**config.mk**
```make
export PLATFORM = ihp-sg13g2
export DESIGN_NAME = hi_lo_muldiv_unit
export DESIGN_NICKNAME = d
export VERILOG_FILES = /design/src/rtl/hi_lo_muldiv_unit.sv
export SDC_FILE = /design/constraint.sdc
export NUM_CORES = 1
export LEC_CHECK = 0
export ABC_AREA = 1
export BUFFER_PORTS_ARGS = -buffer_cell sg13g2_buf_2
export CAP_MARGIN = 20
export CORE_MARGIN = 20
export CORE_UTILIZATION = 30
export DETAILED_ROUTE_END_ITERATION = 8
export PLACE_DENSITY = 0.5
export SYNTH_ARGS = -nofsm -noshare
export SYNTH_HDL_FRONTEND = slang
export SYNTH_SLANG_ARGS = --single-unit
```
**constraint.sdc**
```tcl
create_clock -name Clk -period 4.89 [get_ports Clk]
set_input_delay 0.2445 -clock Clk [delete_from_list [all_inputs] [get_ports Clk]]
set_output_delay 0.2445 -clock Clk [all_outputs]
set_load 0.01 [all_outputs]
```
**src/rtl/hi_lo_muldiv_unit.sv**
```systemverilog
// HI/LO unit for the MIPS EX stage: iterative multiply/divide (one bit per cycle),
// MADD/MSUB accumulate into {Hi,Lo}, and single-cycle MTHI/MTLO writes.
module hi_lo_muldiv_unit #(
  parameter int WIDTH = 32
) (
  input  logic             Clk,
  input  logic             Reset_n,
  input  logic             Start,
  input  logic [2:0]       Op,
  input  logic [WIDTH-1:0] A,
  input  logic [WIDTH-1:0] B,
  input  logic             Flush,
  output logic             Busy,
  output logic             Done,
  output logic [WIDTH-1:0] Hi,
  output logic [WIDTH-1:0] Lo
);
  localparam int CNT_W = $clog2(WIDTH) + 1;

  localparam logic [2:0] OP_MULT  = 3'b000;
  localparam logic [2:0] OP_MULTU = 3'b001;
  localparam logic [2:0] OP_DIV   = 3'b010;
  localparam logic [2:0] OP_DIVU  = 3'b011;
  localparam logic [2:0] OP_MTHI  = 3'b100;
  localparam logic [2:0] OP_MTLO  = 3'b101;
  localparam logic [2:0] OP_MADD  = 3'b110;
  localparam logic [2:0] OP_MSUB  = 3'b111;

  typedef enum logic [1:0] {S_IDLE, S_MUL, S_DIV} state_t;

  state_t             state_q, state_d;
  logic [CNT_W-1:0]   cnt_q, cnt_d;
  logic [2:0]         op_q, op_d;
  logic [2*WIDTH-1:0] acc_q, acc_d;
  logic [WIDTH-1:0]   opb_q, opb_d;
  logic [WIDTH-1:0]   a_raw_q, a_raw_d;
  logic [WIDTH-1:0]   hi_q, hi_d;
  logic [WIDTH-1:0]   lo_q, lo_d;
  logic               neg_q, neg_d;
  logic               rem_neg_q, rem_neg_d;
  logic               div0_q, div0_d;
  logic               done_q, done_d;

  logic               signed_op, a_neg, b_neg, last_iter;
  logic [WIDTH-1:0]   a_abs, b_abs, quo, rem;
  logic [WIDTH:0]     mul_sum, div_shift;
  logic [WIDTH+1:0]   div_diff;
  logic [2*WIDTH-1:0] mul_step, div_step, prod, hilo, mul_res;

  // acc holds {partial, multiplier} for MUL and {remainder, dividend/quotient} for DIV;
  // opb holds |multiplicand| or |divisor| respectively.
  always_comb begin
    signed_op = (Op == OP_MULT) || (Op == OP_DIV) || (Op == OP_MADD) || (Op == OP_MSUB);
    a_neg     = signed_op & A[WIDTH-1];
    b_neg     = signed_op & B[WIDTH-1];
    a_abs     = a_neg ? -A : A;
    b_abs     = b_neg ? -B : B;

    mul_sum   = {1'b0, acc_q[2*WIDTH-1:WIDTH]} + {1'b0, (acc_q[0] ? opb_q : '0)};
    mul_step  = {mul_sum, acc_q[WIDTH-1:1]};

    div_shift = acc_q[2*WIDTH-1:WIDTH-1];
    div_diff  = {1'b0, div_shift} - {2'b00, opb_q};
    div_step  = div_diff[WIDTH+1] ? {div_shift[WIDTH-1:0], acc_q[WIDTH-2:0], 1'b0}
                                  : {div_diff[WIDTH-1:0], acc_q[WIDTH-2:0], 1'b1};

    prod = neg_q ? -mul_step : mul_step;
    hilo = {hi_q, lo_q};
    case (op_q)
      OP_MADD: mul_res = hilo + prod;
      OP_MSUB: mul_res = hilo - prod;
      default: mul_res = prod;
    endcase

    quo       = div_step[WIDTH-1:0];
    rem       = div_step[2*WIDTH-1:WIDTH];
    last_iter = (cnt_q == CNT_W'(WIDTH - 1));
  end

  always_comb begin
    state_d   = state_q;
    cnt_d     = cnt_q;
    op_d      = op_q;
    acc_d     = acc_q;
    opb_d     = opb_q;
    a_raw_d   = a_raw_q;
    hi_d      = hi_q;
    lo_d      = lo_q;
    neg_d     = neg_q;
    rem_neg_d = rem_neg_q;
    div0_d    = div0_q;
    done_d    = 1'b0;

    case (state_q)
      S_IDLE: begin
        if (Start) begin
          op_d  = Op;
          cnt_d = '0;
          case (Op)
            OP_MTHI: begin
              hi_d   = A;
              done_d = 1'b1;
            end
            OP_MTLO: begin
              lo_d   = A;
              done_d = 1'b1;
            end
            OP_DIV, OP_DIVU: begin
              state_d   = S_DIV;
              acc_d     = {{WIDTH{1'b0}}, a_abs};
              opb_d     = b_abs;
              neg_d     = a_neg ^ b_neg;
              rem_neg_d = a_neg;
              a_raw_d   = A;
              div0_d    = (B == '0);
            end
            default: begin
              state_d   = S_MUL;
              acc_d     = {{WIDTH{1'b0}}, b_abs};
              opb_d     = a_abs;
              neg_d     = a_neg ^ b_neg;
              rem_neg_d = 1'b0;
              div0_d    = 1'b0;
            end
          endcase
        end
      end
      S_MUL, S_DIV: begin
        // Flush beats the commit even on the final iteration edge.
        if (Flush) begin
          state_d = S_IDLE;
          cnt_d   = '0;
        end else begin
          acc_d = (state_q == S_MUL) ? mul_step : div_step;
          cnt_d = cnt_q + 1'b1;
          if (last_iter) begin
            state_d = S_IDLE;
            cnt_d   = '0;
            done_d  = 1'b1;
            if (state_q == S_MUL) begin
              {hi_d, lo_d} = mul_res;
            end else if (div0_q) begin
              hi_d = a_raw_q;
              lo_d = '1;
            end else begin
              lo_d = neg_q ? -quo : quo;
              hi_d = rem_neg_q ? -rem : rem;
            end
          end
        end
      end
      default: begin
        state_d = S_IDLE;
        cnt_d   = '0;
      end
    endcase
  end

  always_ff @(posedge Clk or negedge Reset_n) begin
    if (!Reset_n) begin
      state_q   <= S_IDLE;
      cnt_q     <= '0;
      op_q      <= '0;
      acc_q     <= '0;
      opb_q     <= '0;
      a_raw_q   <= '0;
      hi_q      <= '0;
      lo_q      <= '0;
      neg_q     <= 1'b0;
      rem_neg_q <= 1'b0;
      div0_q    <= 1'b0;
      done_q    <= 1'b0;
    end else begin
      state_q   <= state_d;
      cnt_q     <= cnt_d;
      op_q      <= op_d;
      acc_q     <= acc_d;
      opb_q     <= opb_d;
      a_raw_q   <= a_raw_d;
      hi_q      <= hi_d;
      lo_q      <= lo_d;
      neg_q     <= neg_d;
      rem_neg_q <= rem_neg_d;
      div0_q    <= div0_d;
      done_q    <= done_d;
    end
  end

  assign Busy = (state_q != S_IDLE);
  assign Done = done_q;
  assign Hi   = hi_q;
  assign Lo   = lo_q;

endmodule

```
After elaboration in Yosys (flattened, before gate mapping)
Cells that the tools add are included.
- register bits after elaboration: 207
- word-level logic and storage cells: 106
- add/subtract/negate cells: 10
- equal/unequal tests: 18
- multiplexer cells: 44
- bitwise logic cells: 4
- reductions and logical operators: 18
- operators by type and width (operator ; number):
    32-bit two-way mux ; 17
    64-bit one-hot mux with 2 select lines ; 3
    64-bit two-way mux ; 5
    32-bit one-hot mux with 2 select lines ; 3
    32-bit negator ; 4
    64-bit adder ; 1
    64-bit negator ; 1
    64-bit subtractor ; 1
    33-bit by 32-bit subtractor with 34-bit output ; 1
    32-bit by 32-bit adder with 33-bit output ; 1
    32-bit logical NOT ; 1
    3-bit equality test, second input constant ; 6
    6-bit two-way mux ; 3
    6-bit one-hot mux with 2 select lines ; 1
    5-bit AND reduction ; 2
    3-bit AND reduction ; 3
    2-bit != test, second input constant ; 4
    2-bit one-hot mux with 2 select lines ; 2
    6-bit by 1-bit adder with 6-bit output, second input constant ; 1
    3-bit by 2-bit equality test with 1-bit output, second input constant ; 2
    6-bit by 5-bit equality test with 1-bit output, second input constant ; 1
    2-bit two-way mux ; 3
    1-bit one-hot mux with 2 select lines ; 3
    2-bit OR reduction ; 3
    other kinds (14) ; 22

Logic depth before layout (Yosys ltp)
Gate-level depths: netlist of the first run.
- depth in word-level cells: 10
- mapped depth: 64
- gate-level depth less buffers: 63

Least setup slack after synthesis of the first run
No wires, ideal clock.
- path kind: reg2reg
- start: reg acc_q[1]
- end: reg hi_q[31] (netlist: Hi[31])
- library setup time: 0.121 ns
- data arrival time: 4.703 ns
- slack: 0.067 ns
- stages on the path, launching flop included: 62
- clock period less this slack: 4.823 ns
- path through: dfrbpq_1 -> buf_8 -> nor2_2 -> nand2_2 -> inv_4 -> nand2_2 -> nor2_2 -> nand2_2 -> inv_4 -> nand2_2 -> nor2_2 -> nand2_2 -> nor2_2 -> inv_2 -> nor2_2 -> inv_2 -> nor2_2 -> nand2_2 -> [26 not listed] -> nor2_2 -> nand3_1 -> inv_2 -> nand2_2 -> nor2_2 -> nor2_1 -> xnor2_1 -> xor2_1 -> nor2_2 -> nor2_1 -> nand2_2 -> nand2_1 -> nand2_1 -> nand3_1 -> nand2_2 -> nand2_2 -> nand2_2 -> a21oi_2
- cells in the longest elaborated chain, start to end: 8
- RTL lines (item ; RTL line ; text):
    from (decl) ; 34 ; logic [2*WIDTH-1:0] acc_q, acc_d;
    from (signal assigned) ; 164 ; acc_q <= '0;
    from (signal assigned) ; 177 ; acc_q <= acc_d;
    64-bit negator ; 67 ; prod = neg_q ? -mul_step : mul_step;
    64-bit two-way mux (*) ; 67 ;
    64-bit subtractor or 64-bit adder (tied branches) ; 71, 70 ;
    64-bit one-hot mux with 2 select lines (*) ; 69 ; case (op_q)
    32-bit two-way mux (*) ; 140 ; if (state_q == S_MUL) begin
    32-bit two-way mux (*) ; 136 ; if (last_iter) begin
    32-bit two-way mux (*) ; 130 ; if (Flush) begin
    32-bit one-hot mux with 2 select lines (*) ; 94 ; case (state_q)
    to (signal assigned) ; 180 ; hi_q <= hi_d;
    to (decl) ; 37 ; logic [WIDTH-1:0] hi_q, hi_d;
Every way passes the cells marked *; elsewhere a longest branch is shown, timed or not. The select of a mux whose other input is x is not followed.
A chain may end at the register's enable or synchronous reset.

Worst setup path in the final report of the first run
- start: reg acc_q[2]
- end: reg hi_q[31] (netlist: Hi[31])
The elaborated chain is that of the path after synthesis.

==> results of run 1 <==
==> per-layer routing <==
layer	wire length [µm]	up-vias	GRT usage (%)
Metal5	203	-	0.0190
Metal4	5720	14	0.202
Metal3	63500	654	18.3
Metal2	62300	11700	23.1
Metal1	-	12800	-
==> what timing repair did <==
item | in CTS | in global routing
hold endpoints to repair | 0 | 0
setup buffers | 0 | 72
pin swaps | 0 | 83
endpoints found under the setup margin | 9 | 18
resized for setup | 6 | 120
==> flip-flops by register name, summed over array words and instances (netlist names), 2 cells and up <==
register and cells:
state_q 2, cnt_q 6, a_raw_q 32, Hi 32
Lo 32, opb_q 32, acc_q 64, op_q 3
==> how the worst max path moves through the flow <==
stage                         start      to  slack (ns)
after floorplan            acc_q[1]  Hi[31]        0.07
after global placement    acc_q[32]  Hi[30]       -0.20
after detailed placement   opb_q[0]  Hi[30]       -0.23
after CTS                 acc_q[32]  Hi[31]        0.05
after global routing       acc_q[2]  Hi[31]       -0.32
final                      acc_q[2]  Hi[31]        0.08
==> Yosys cell counts (6+ instances only) <==
cell type	number
nor3_1	78
a22oi_1	131
dfrbpq_1	207
inv_1	458
nor2_1	435
xnor2_1	169
nor4_1	11
nand3_1	178
nand3b_1	15
a221oi_1	53
nand2b_1	82
a21oi_1	349
buf_2	10
and2_1	20
buf_1	216
nand4_1	6
nor2_2	21
nand2_1	684
nand2_2	36
xor2_1	41
a21o_1	21
o21ai_1	347
nor2b_1	68
==> per-stage QoR <==
stage	setup WS, ns	hold slack [ns]	util, %	cells	TNS, ns
floorplan	0.0667	0.254	-	3661	0
finish	0.0840	0.195	33.9	4034	0
global placement	-0.200	0.265	32.0	3929	-0.725
detailed placement	-0.228	0.268	32.0	3929	-0.899
CTS	0.0511	0.145	33.1	3963	0
global route	-0.319	0.140	33.9	4034	-1.68
==> cells by family (layout without fill, tap and decap cells) <==
family	count (synthesis)	count (layout)	share of synthesized area, %
compound gates	903	903	22.3
xor+xnor	210	210	7.73
buf+inv	692	1065	10.8
flops	207	207	25.7
mux	4	4	0.184
simple gates	1645	1645	33.3
==> worst register-to-register path, delay by kind of cell, from the launching register on <==
kind            cells  stage delay [ns]
simple gates       55             4.08
compound gates      2             0.15
buf+inv             6             0.30
flops               1             0.19
==> cell type report <==
| type | instances | area, µm² |
|---|---|---|
| clock buffer | 33 | 1500 |
| clock inverter | 1 | 5.44 |
| fill | 9164 | 86000 |
| inverter | 464 | 2550 |
| multi-input combinational | 2762 | 25500 |
| sequential | 207 | 10100 |
| timing repair buffer | 567 | 4400 |
==> key figures, run 1 <==
Synthesis
  • Synth Cell Area: 0.0394 mm²
  • Count of cell types in the netlist: 32
  • Yosys top cell by area: dfrbpq_1
  • Mapped Cells: 3661
  • Synth area leaders: dfrbpq_1 26%, nand2_1 13%, a21oi_1 8.0%
  • Syn avg cell area: 10.8 µm²
  • Most used DFF post-synth: dfrbpq_1
  • Syn nets: 3732
  • Post-synthesis sequential area ratio: 25.7%
  • Yosys reg bits: 207
  • Syn. warnings: 1
  • Top cell type's share of synthesized area: 25.7%

Floorplanning
  • FP Rows: 95
  • Die span in y: 403 µm
  • Core ar.: 0.130 mm²
  • I/O pins: 137
  • TAP cells: 0
  • Die area: 0.162 mm²
  • Initial core utilization: 30.3%
  • Horiz. Die Dim: 403 µm

Outcome
  • Status: finished clean

Finish
  • Synth-to-Final Area Change: 11.8%
  • Cell area after layout: 0.0441 mm²
  • Ant diodes: 0
  • Share of layout cells above drive strength 1: 9.12%
  • Most frequent cells in the layout: 627 x nand2_1, 453 x inv_1, 419 x buf_1
  • Commonest non-fill, non-tap cell in the layout: nand2_1
  • Nets: 4104

Timing
  • RSZ-0062 raised after global routing: yes
  • Final Skew: 0.00989 ns
  • Final hold vios: 0
  • Worst Tran Pin Value: 0.711 ns
  • Crit path time final: 4.81 ns
  • Max_slew headroom: 71.7%
  • Fin crit share: 98.3%
  • Fmax: 208 MHz
  • Max-fanout violation count: 0
  • Max-slew violation count: 0
  • Setup-failing EPs final: 0

CTS
  • Post-CTS Hold Buffers: 0
  • CTS max path bufs: 3
  • CTS tree: done
  • Root buf cell: buf_16
  • CTS sink cnt: 207
  • Num CTS Buffers: 31
  • Clock transition at the registers of the reported paths: 0.03 ns
  • Clk Latency, worst-skew pair: 0.27 ns
  • H-tree Lvls: 2

Drt
  • Routed WL per cell: 32.6 µm
  • Via count: 25200
  • Drt drc: 0
  • Initial DRC count: 1386
  • Routed Antenna Nets: 0
  • Aggregate routed wire length: 132000 µm
  • Vias per cell: 6.24
  • DRT Pass-1 Iters: 5

Worst setup path
  • Worst r2r src: acc_q[2]
  • WP data arrival: 4.95 ns
  • Critical path buffer and inverter count: 6
  • CP max stage cell: dfrbpq_2
  • CP Class: reg -> reg
  • Worst path depth: 63
  • Max FO, Critical Path: 5
  • Largest stage delay, worst path: 0.19 ns
  • Worst path required time: 5.04 ns
  • Worst setup EP type: flip-flop
  • Worst reg2reg path depth: 63
  • Worst R2R End: Hi[31]
  • Worst R2R Setup Slack: 0.08 ns
  • CP Launch Type: flip-flop
  • Most common cell on crit path: nand2_2
  • Crit path max-delay family: simple AND/OR/NAND/NOR gates

Placed design
  • Area after DPL: 0.0416 mm²
  • IO buf count: 136
  • DPL Wire Length: 112000 µm
  • Routability Congestion: 0.524

Global routing
  • Congestion Overflow GR: 0
  • Largest net degree at the start of global routing: 9
  • GRT Overall Usage: 10.3%
  • Global-route wire length before repair: 188000 µm
  • Vias in the first global route: 24900
  • Initial antenna violation count: 0

Worst hold path
  • Hold Path Depth: 2
  • Endpoint, Worst Hold: op_q[2]
  • Hold/Removal Path Class: in -> reg
  • Hold Startpoint: Op[2]

Run
  • Max_cap viols: 0
Power of run 1 is not shown: default switching activity piles up to over one toggle a cycle in this logic, so the estimate is an artifact.
==> run 2, diff against run 1 <==
CORE_UTILIZATION = 37   (was 30)
PLACE_DENSITY = 0.59   (was 0.5)
==> run 2 against run 1 <==
  * Count of clock-buffer cells in the layout did not move
  * Global-route usage up 1.5 points
  * Clock skew about the same
  * Die area shrank 17%
  * Final cell count rose by 1.1%
  * Worst hold slack worse by 0.012 ns
  * Via count is 4.2% higher
  * Highest routed layer unchanged
  * Flip-flop and latch count did not move
  * First-iteration DRC count grew 34%
  * Non-clock buffer count increased by 46
  * Register-to-register slack worse by 0.03 ns
  * Setup slack worse by 0.033 ns
==> key figures, run 2 (synthesis gave the netlist of run 1 again) <==
Drt
  • Via count: 26200
  • Drt drc: 0
  • DRT Pass-1 Iters: 5
  • Initial DRC count: 1861
  • Routed WL per cell: 30.9 µm
  • Vias per cell: 6.43
  • Routed Antenna Nets: 0
  • Aggregate routed wire length: 126000 µm

Global routing
  • Vias in the first global route: 24100
  • Gr busiest metal: Metal2
  • Metal4 GRT Util: 0.239%
  • Congestion Overflow GR: 0
  • Metal2 Usage GRT: 28.4%
  • Global-route wire length before repair: 178000 µm
  • Initial antenna violation count: 0
  • GRT Overall Usage: 11.8%
  • Largest net degree at the start of global routing: 9
  • Routing usage on Metal3: 19.3%

Floorplanning
  • TAP cells: 0
  • FP Rows: 85
  • Core ar.: 0.105 mm²
  • Horiz. Die Dim: 366 µm
  • Initial core utilization: 37.7%
  • Die span in y: 366 µm
  • Die area: 0.134 mm²
  • I/O pins: 137

Worst setup path
  • CP Launch Type: flip-flop
  • Worst setup EP type: flip-flop
  • CP max stage cell: dfrbpq_1
  • Most common cell on crit path: nand2_2
  • Worst r2r src: acc_q[2]
  • Worst path required time: 5.04 ns
  • CP Class: reg -> reg
  • Max FO, Critical Path: 4
  • Crit. Startpoint: acc_q[2]
  • Largest stage delay, worst path: 0.18 ns
  • WP data arrival: 4.99 ns

Finish
  • Ant diodes: 0
  • Biggest register: acc_q
  • Final core utilization: 42.5%
  • Largest register FFs: 64
  • Commonest non-fill, non-tap cell in the layout: nand2_1
  • Share of layout cells above drive strength 1: 9.09%
  • Synth-to-Final Area Change: 12.7%
  • Filler cells: 7001
  • Cell area after layout: 0.0445 mm²
  • Most frequent cells in the layout: 626 x nand2_1, 467 x buf_1, 453 x inv_1
  • Nets: 4150

Timing
  • Max-slew violation count: 0
  • Fmax: 207 MHz
  • Worst Tran Pin Value: 0.437 ns
  • Setup-failing EPs final: 0
  • Final hold vios: 0
  • RSZ-0062 raised after global routing: yes
  • Max-fanout violation count: 0
  • Final Skew: 0.00997 ns
  • Fin crit share: 99.0%
  • Max_slew headroom: 82.6%
  • Crit path time final: 4.84 ns

Worst hold path
  • Hold/Removal Path Class: in -> reg
  • Hold Startpoint: Op[0]

Placed design
  • DPL Wire Length: 106000 µm
  • Routability Congestion: 0.541
  • Area after DPL: 0.0414 mm²
  • IO buf count: 136

CTS
  • Root buf cell: buf_16
  • CTS tree: done
  • Post-CTS Hold Buffers: 0
  • H-tree Lvls: 2
  • Num CTS Buffers: 31
  • CTS sink cnt: 207
  • Clk Latency, worst-skew pair: 0.28 ns
  • CTS max path bufs: 3
  • Clock transition at the registers of the reported paths: 0.03 ns

Run
  • Max_cap viols: 0

Outcome
  • Status: finished clean
==> run 2: final timing paths <==
check	endpoint	slack, ns	cells past startpoint
max in group asynchronous	acc_q[58]	3.30	6
max reg2reg	Hi[31]	0.05	61
max	Hi[31]	0.05	61
min reg2reg	cnt_q[5]	0.27	2
min in group asynchronous	Lo[15]	0.29	1
min	op_q[0]	0.18	3
==> run 2: critical path, delay by kind of cell (launching register included) <==
kind                   cells  cell delay [ns]
AND/OR/NAND/NOR           52             3.91
buffers and inverters      6             0.32
flip-flops                 1             0.18
XOR/XNOR                   1             0.18
AO/OA/AOI/OAI              2             0.15
==> run 2: cell type report <==
class	count	area (µm²)	area share, %
Multi-Input combinational cell	2762	25500	57.4
Clock buffer	33	1500	3.37
Sequential cell	207	10100	22.8
Inverter	464	2550	5.75
Timing Repair Buffer	613	4730	10.6
Clock inverter	1	5.44	0.0122
==> run 2: stage by stage <==
step | std cells | hold WS (ns) | worst slack, ns | setup TNS [ns]
4_1_cts | 3935 | 0.130 | 0.0123 | 0
5_1_grt | 4080 | 0.132 | -0.349 | -2.66
3_3_place_gp | 3900 | 0.264 | -0.0388 | -0.0388
6_report | 4080 | 0.183 | 0.0509 | 0
3_5_place_dp | 3900 | 0.268 | -0.0754 | -0.163
2_1_floorplan | 3661 | 0.254 | 0.0667 | 0
==> run 2: what timing repair did <==
item | CTS | global route
endpoints found under the setup margin | 4 | 21
pin swaps | 1 | 66
resized for setup | 4 | 127
setup buffers | 1 | 145
==> run 2: metal layers <==
metal | share of wire [%] | wire length, µm
Metal5 | 0.13 | 168
Metal3 | 45 | 56700
Metal2 | 48 | 60100
Metal4 | 7.2 | 9040
Power of run 2 is left out for the same reason.
==> run 3, diff against run 2 <==
GPL_TIMING_DRIVEN = 0   (was not set)
==> run 3 against run 2 <==
  * The run now ends with negative setup slack unresolved
  * Die area unchanged
  * Critical path depth up 1
  * Final cell count up 4.1%
  * Clock skew shrank 0.0019 ns
  * Global-route usage rose by 2.5 points
  * Count of clock-buffer cells in the layout did not move
  * Critical endpoint unchanged
==> key figures, run 3 (synthesis gave the netlist of run 1 again) <==
Timing
  • RSZ-0062 raised after global routing: yes
  • Final setup margin: -0.170 ns
  • Final Skew: 0.00807 ns
  • Final hold vios: 0
  • Max_slew headroom: 79.1%
  • Max-fanout violation count: 0
  • Worst Tran Pin Value: 0.524 ns
  • Fin crit share: 103%
  • Fmax: 198 MHz
  • Setup-failing EPs final: 6
  • Setup TNS: -0.590 ns
  • Max-slew violation count: 0
  • Crit path time final: 5.06 ns

Worst setup path
  • Worst r2r src: acc_q[1]
  • CP max stage cell: dfrbpq_1
  • CP Class: reg -> reg
  • Largest stage delay, worst path: 0.18 ns
  • WP data arrival: 5.21 ns
  • Worst path required time: 5.04 ns
  • Worst setup EP type: flip-flop
  • Most common cell on crit path: nand2_2
  • Worst R2R Setup Slack: -0.17 ns
  • Max FO, Critical Path: 6
  • Crit. Startpoint: acc_q[1]
  • CP Launch Type: flip-flop

CTS
  • CTS tree: done
  • H-tree Lvls: 2
  • CTS sink cnt: 207
  • CTS max path bufs: 3
  • Post-CTS Hold Buffers: 0
  • Root buf cell: buf_16
  • Clk Latency, worst-skew pair: 0.27 ns
  • Num CTS Buffers: 31
  • Clock transition at the registers of the reported paths: 0.03 ns

Worst hold path
  • Hold Startpoint: Op[2]
  • Hold/Removal Path Class: in -> reg

Drt
  • Initial DRC count: 2534
  • Vias per cell: 6.66
  • Routed WL per cell: 36.0 µm
  • Drt drc: 0
  • DRT Pass-1 Iters: 5
  • Routed Antenna Nets: 0
  • Aggregate routed wire length: 153000 µm
  • Via count: 28300

Floorplanning
  • Horiz. Die Dim: 366 µm
  • I/O pins: 137
  • Die span in y: 366 µm
  • Initial core utilization: 37.7%
  • FP Rows: 85
  • TAP cells: 0
  • Core ar.: 0.105 mm²
  • Die area: 0.134 mm²

Placed design
  • DPL Wire Length: 126000 µm
  • Routability Congestion: 0.588
  • IO buf count: 125

Finish
  • Nets: 4319
  • Largest register FFs: 64
  • Register area: 0.0101 mm²
  • Synth-to-Final Area Change: 16.5%
  • Biggest register: acc_q
  • Area occupied by multi-input gates: 0.0256 mm²
  • Share of layout cells above drive strength 1: 9.67%
  • Filler cells: 6953
  • Commonest non-fill, non-tap cell in the layout: nand2_1
  • Most frequent cells in the layout: 620 x nand2_1, 614 x buf_1, 449 x inv_1
  • Ant diodes: 0

Global routing
  • Largest net degree at the start of global routing: 9
  • GRT Overall Usage: 14.3%
  • Congestion Overflow GR: 0
  • Vias in the first global route: 26200
  • Initial antenna violation count: 0
  • Global-route wire length before repair: 210000 µm

Run
  • Max_cap viols: 0

Outcome
  • Status: complete, but fails checks
  • Failing checks: negative setup slack
run 3: changes by cell type in the layout (fill, tap and decap cells not counted), moves of 4 or more:
cell,delta
buf_4,+8
buf_2,+9
nand2_2,+6
inv_1,-4
a21oi_2,+7
nor2_2,-4
nand2_1,-6
buf_1,+147
buf_8,+5
a21oi_1,-7
nor2_1,+4
run 3: critical path, delay by kind of cell (launching register included):
kind            cells  cell delay, ns
compound gates      1            0.05
simple gates       52            4.10
flops               1            0.18
buf+inv             8            0.50
xor+xnor            1            0.12
run 3: stage by stage:
| step | cell area, µm² | hold slack (ns) | util (%) | setup slack, ns | std cells |
|---|---|---|---|---|---|
| floorplan | 39400 | 0.254 | - | 0.0667 | 3661 |
| global placement | 40600 | 0.266 | 38.7 | -1.05 | 3786 |
| detailed placement | 41900 | 0.274 | 40.1 | -1.15 | 3974 |
| CTS | 44700 | 0.142 | 42.6 | -0.00332 | 4141 |
| global route | 45900 | 0.147 | 43.9 | -0.500 | 4249 |
| finish | 45900 | 0.194 | 43.9 | -0.170 | 4249 |
run 3: final cells by class:
cell class | instances | share of cell area (%)
Clock inverter | 1 | 0.0118
Sequential cell | 207 | 22.1
Clock buffer | 33 | 3.26
Inverter | 464 | 5.60
Timing Repair Buffer | 560 | 9.62
Multi-Input combinational cell | 2762 | 55.7
Buffer | 222 | 3.68
run 3: routing by layer:
metal   routed length, µm  vias up  global-route usage (%)
Metal1                  -    13200                       -
Metal2              62100    13200                    30.4
Metal3              71800     1655                    24.9
Metal4              15800      155                    1.63
Metal5               3330        -                   0.880
run 3: final timing paths:
kind	depth (start not counted)	to
max	62	Hi[31]
min	2	op_q[2]
max reg2reg	62	Hi[31]
min reg2reg	2	cnt_q[5]
max in group asynchronous	7	a_raw_q[6]
min in group asynchronous	3	Hi[8]
run 3: timing repair:
action	CTS	global route
gates resized for setup	63	120
endpoints found under the setup margin	62	42
setup buffers	136	130
pin swaps	26	80
Power of run 3 is left out for the same reason.
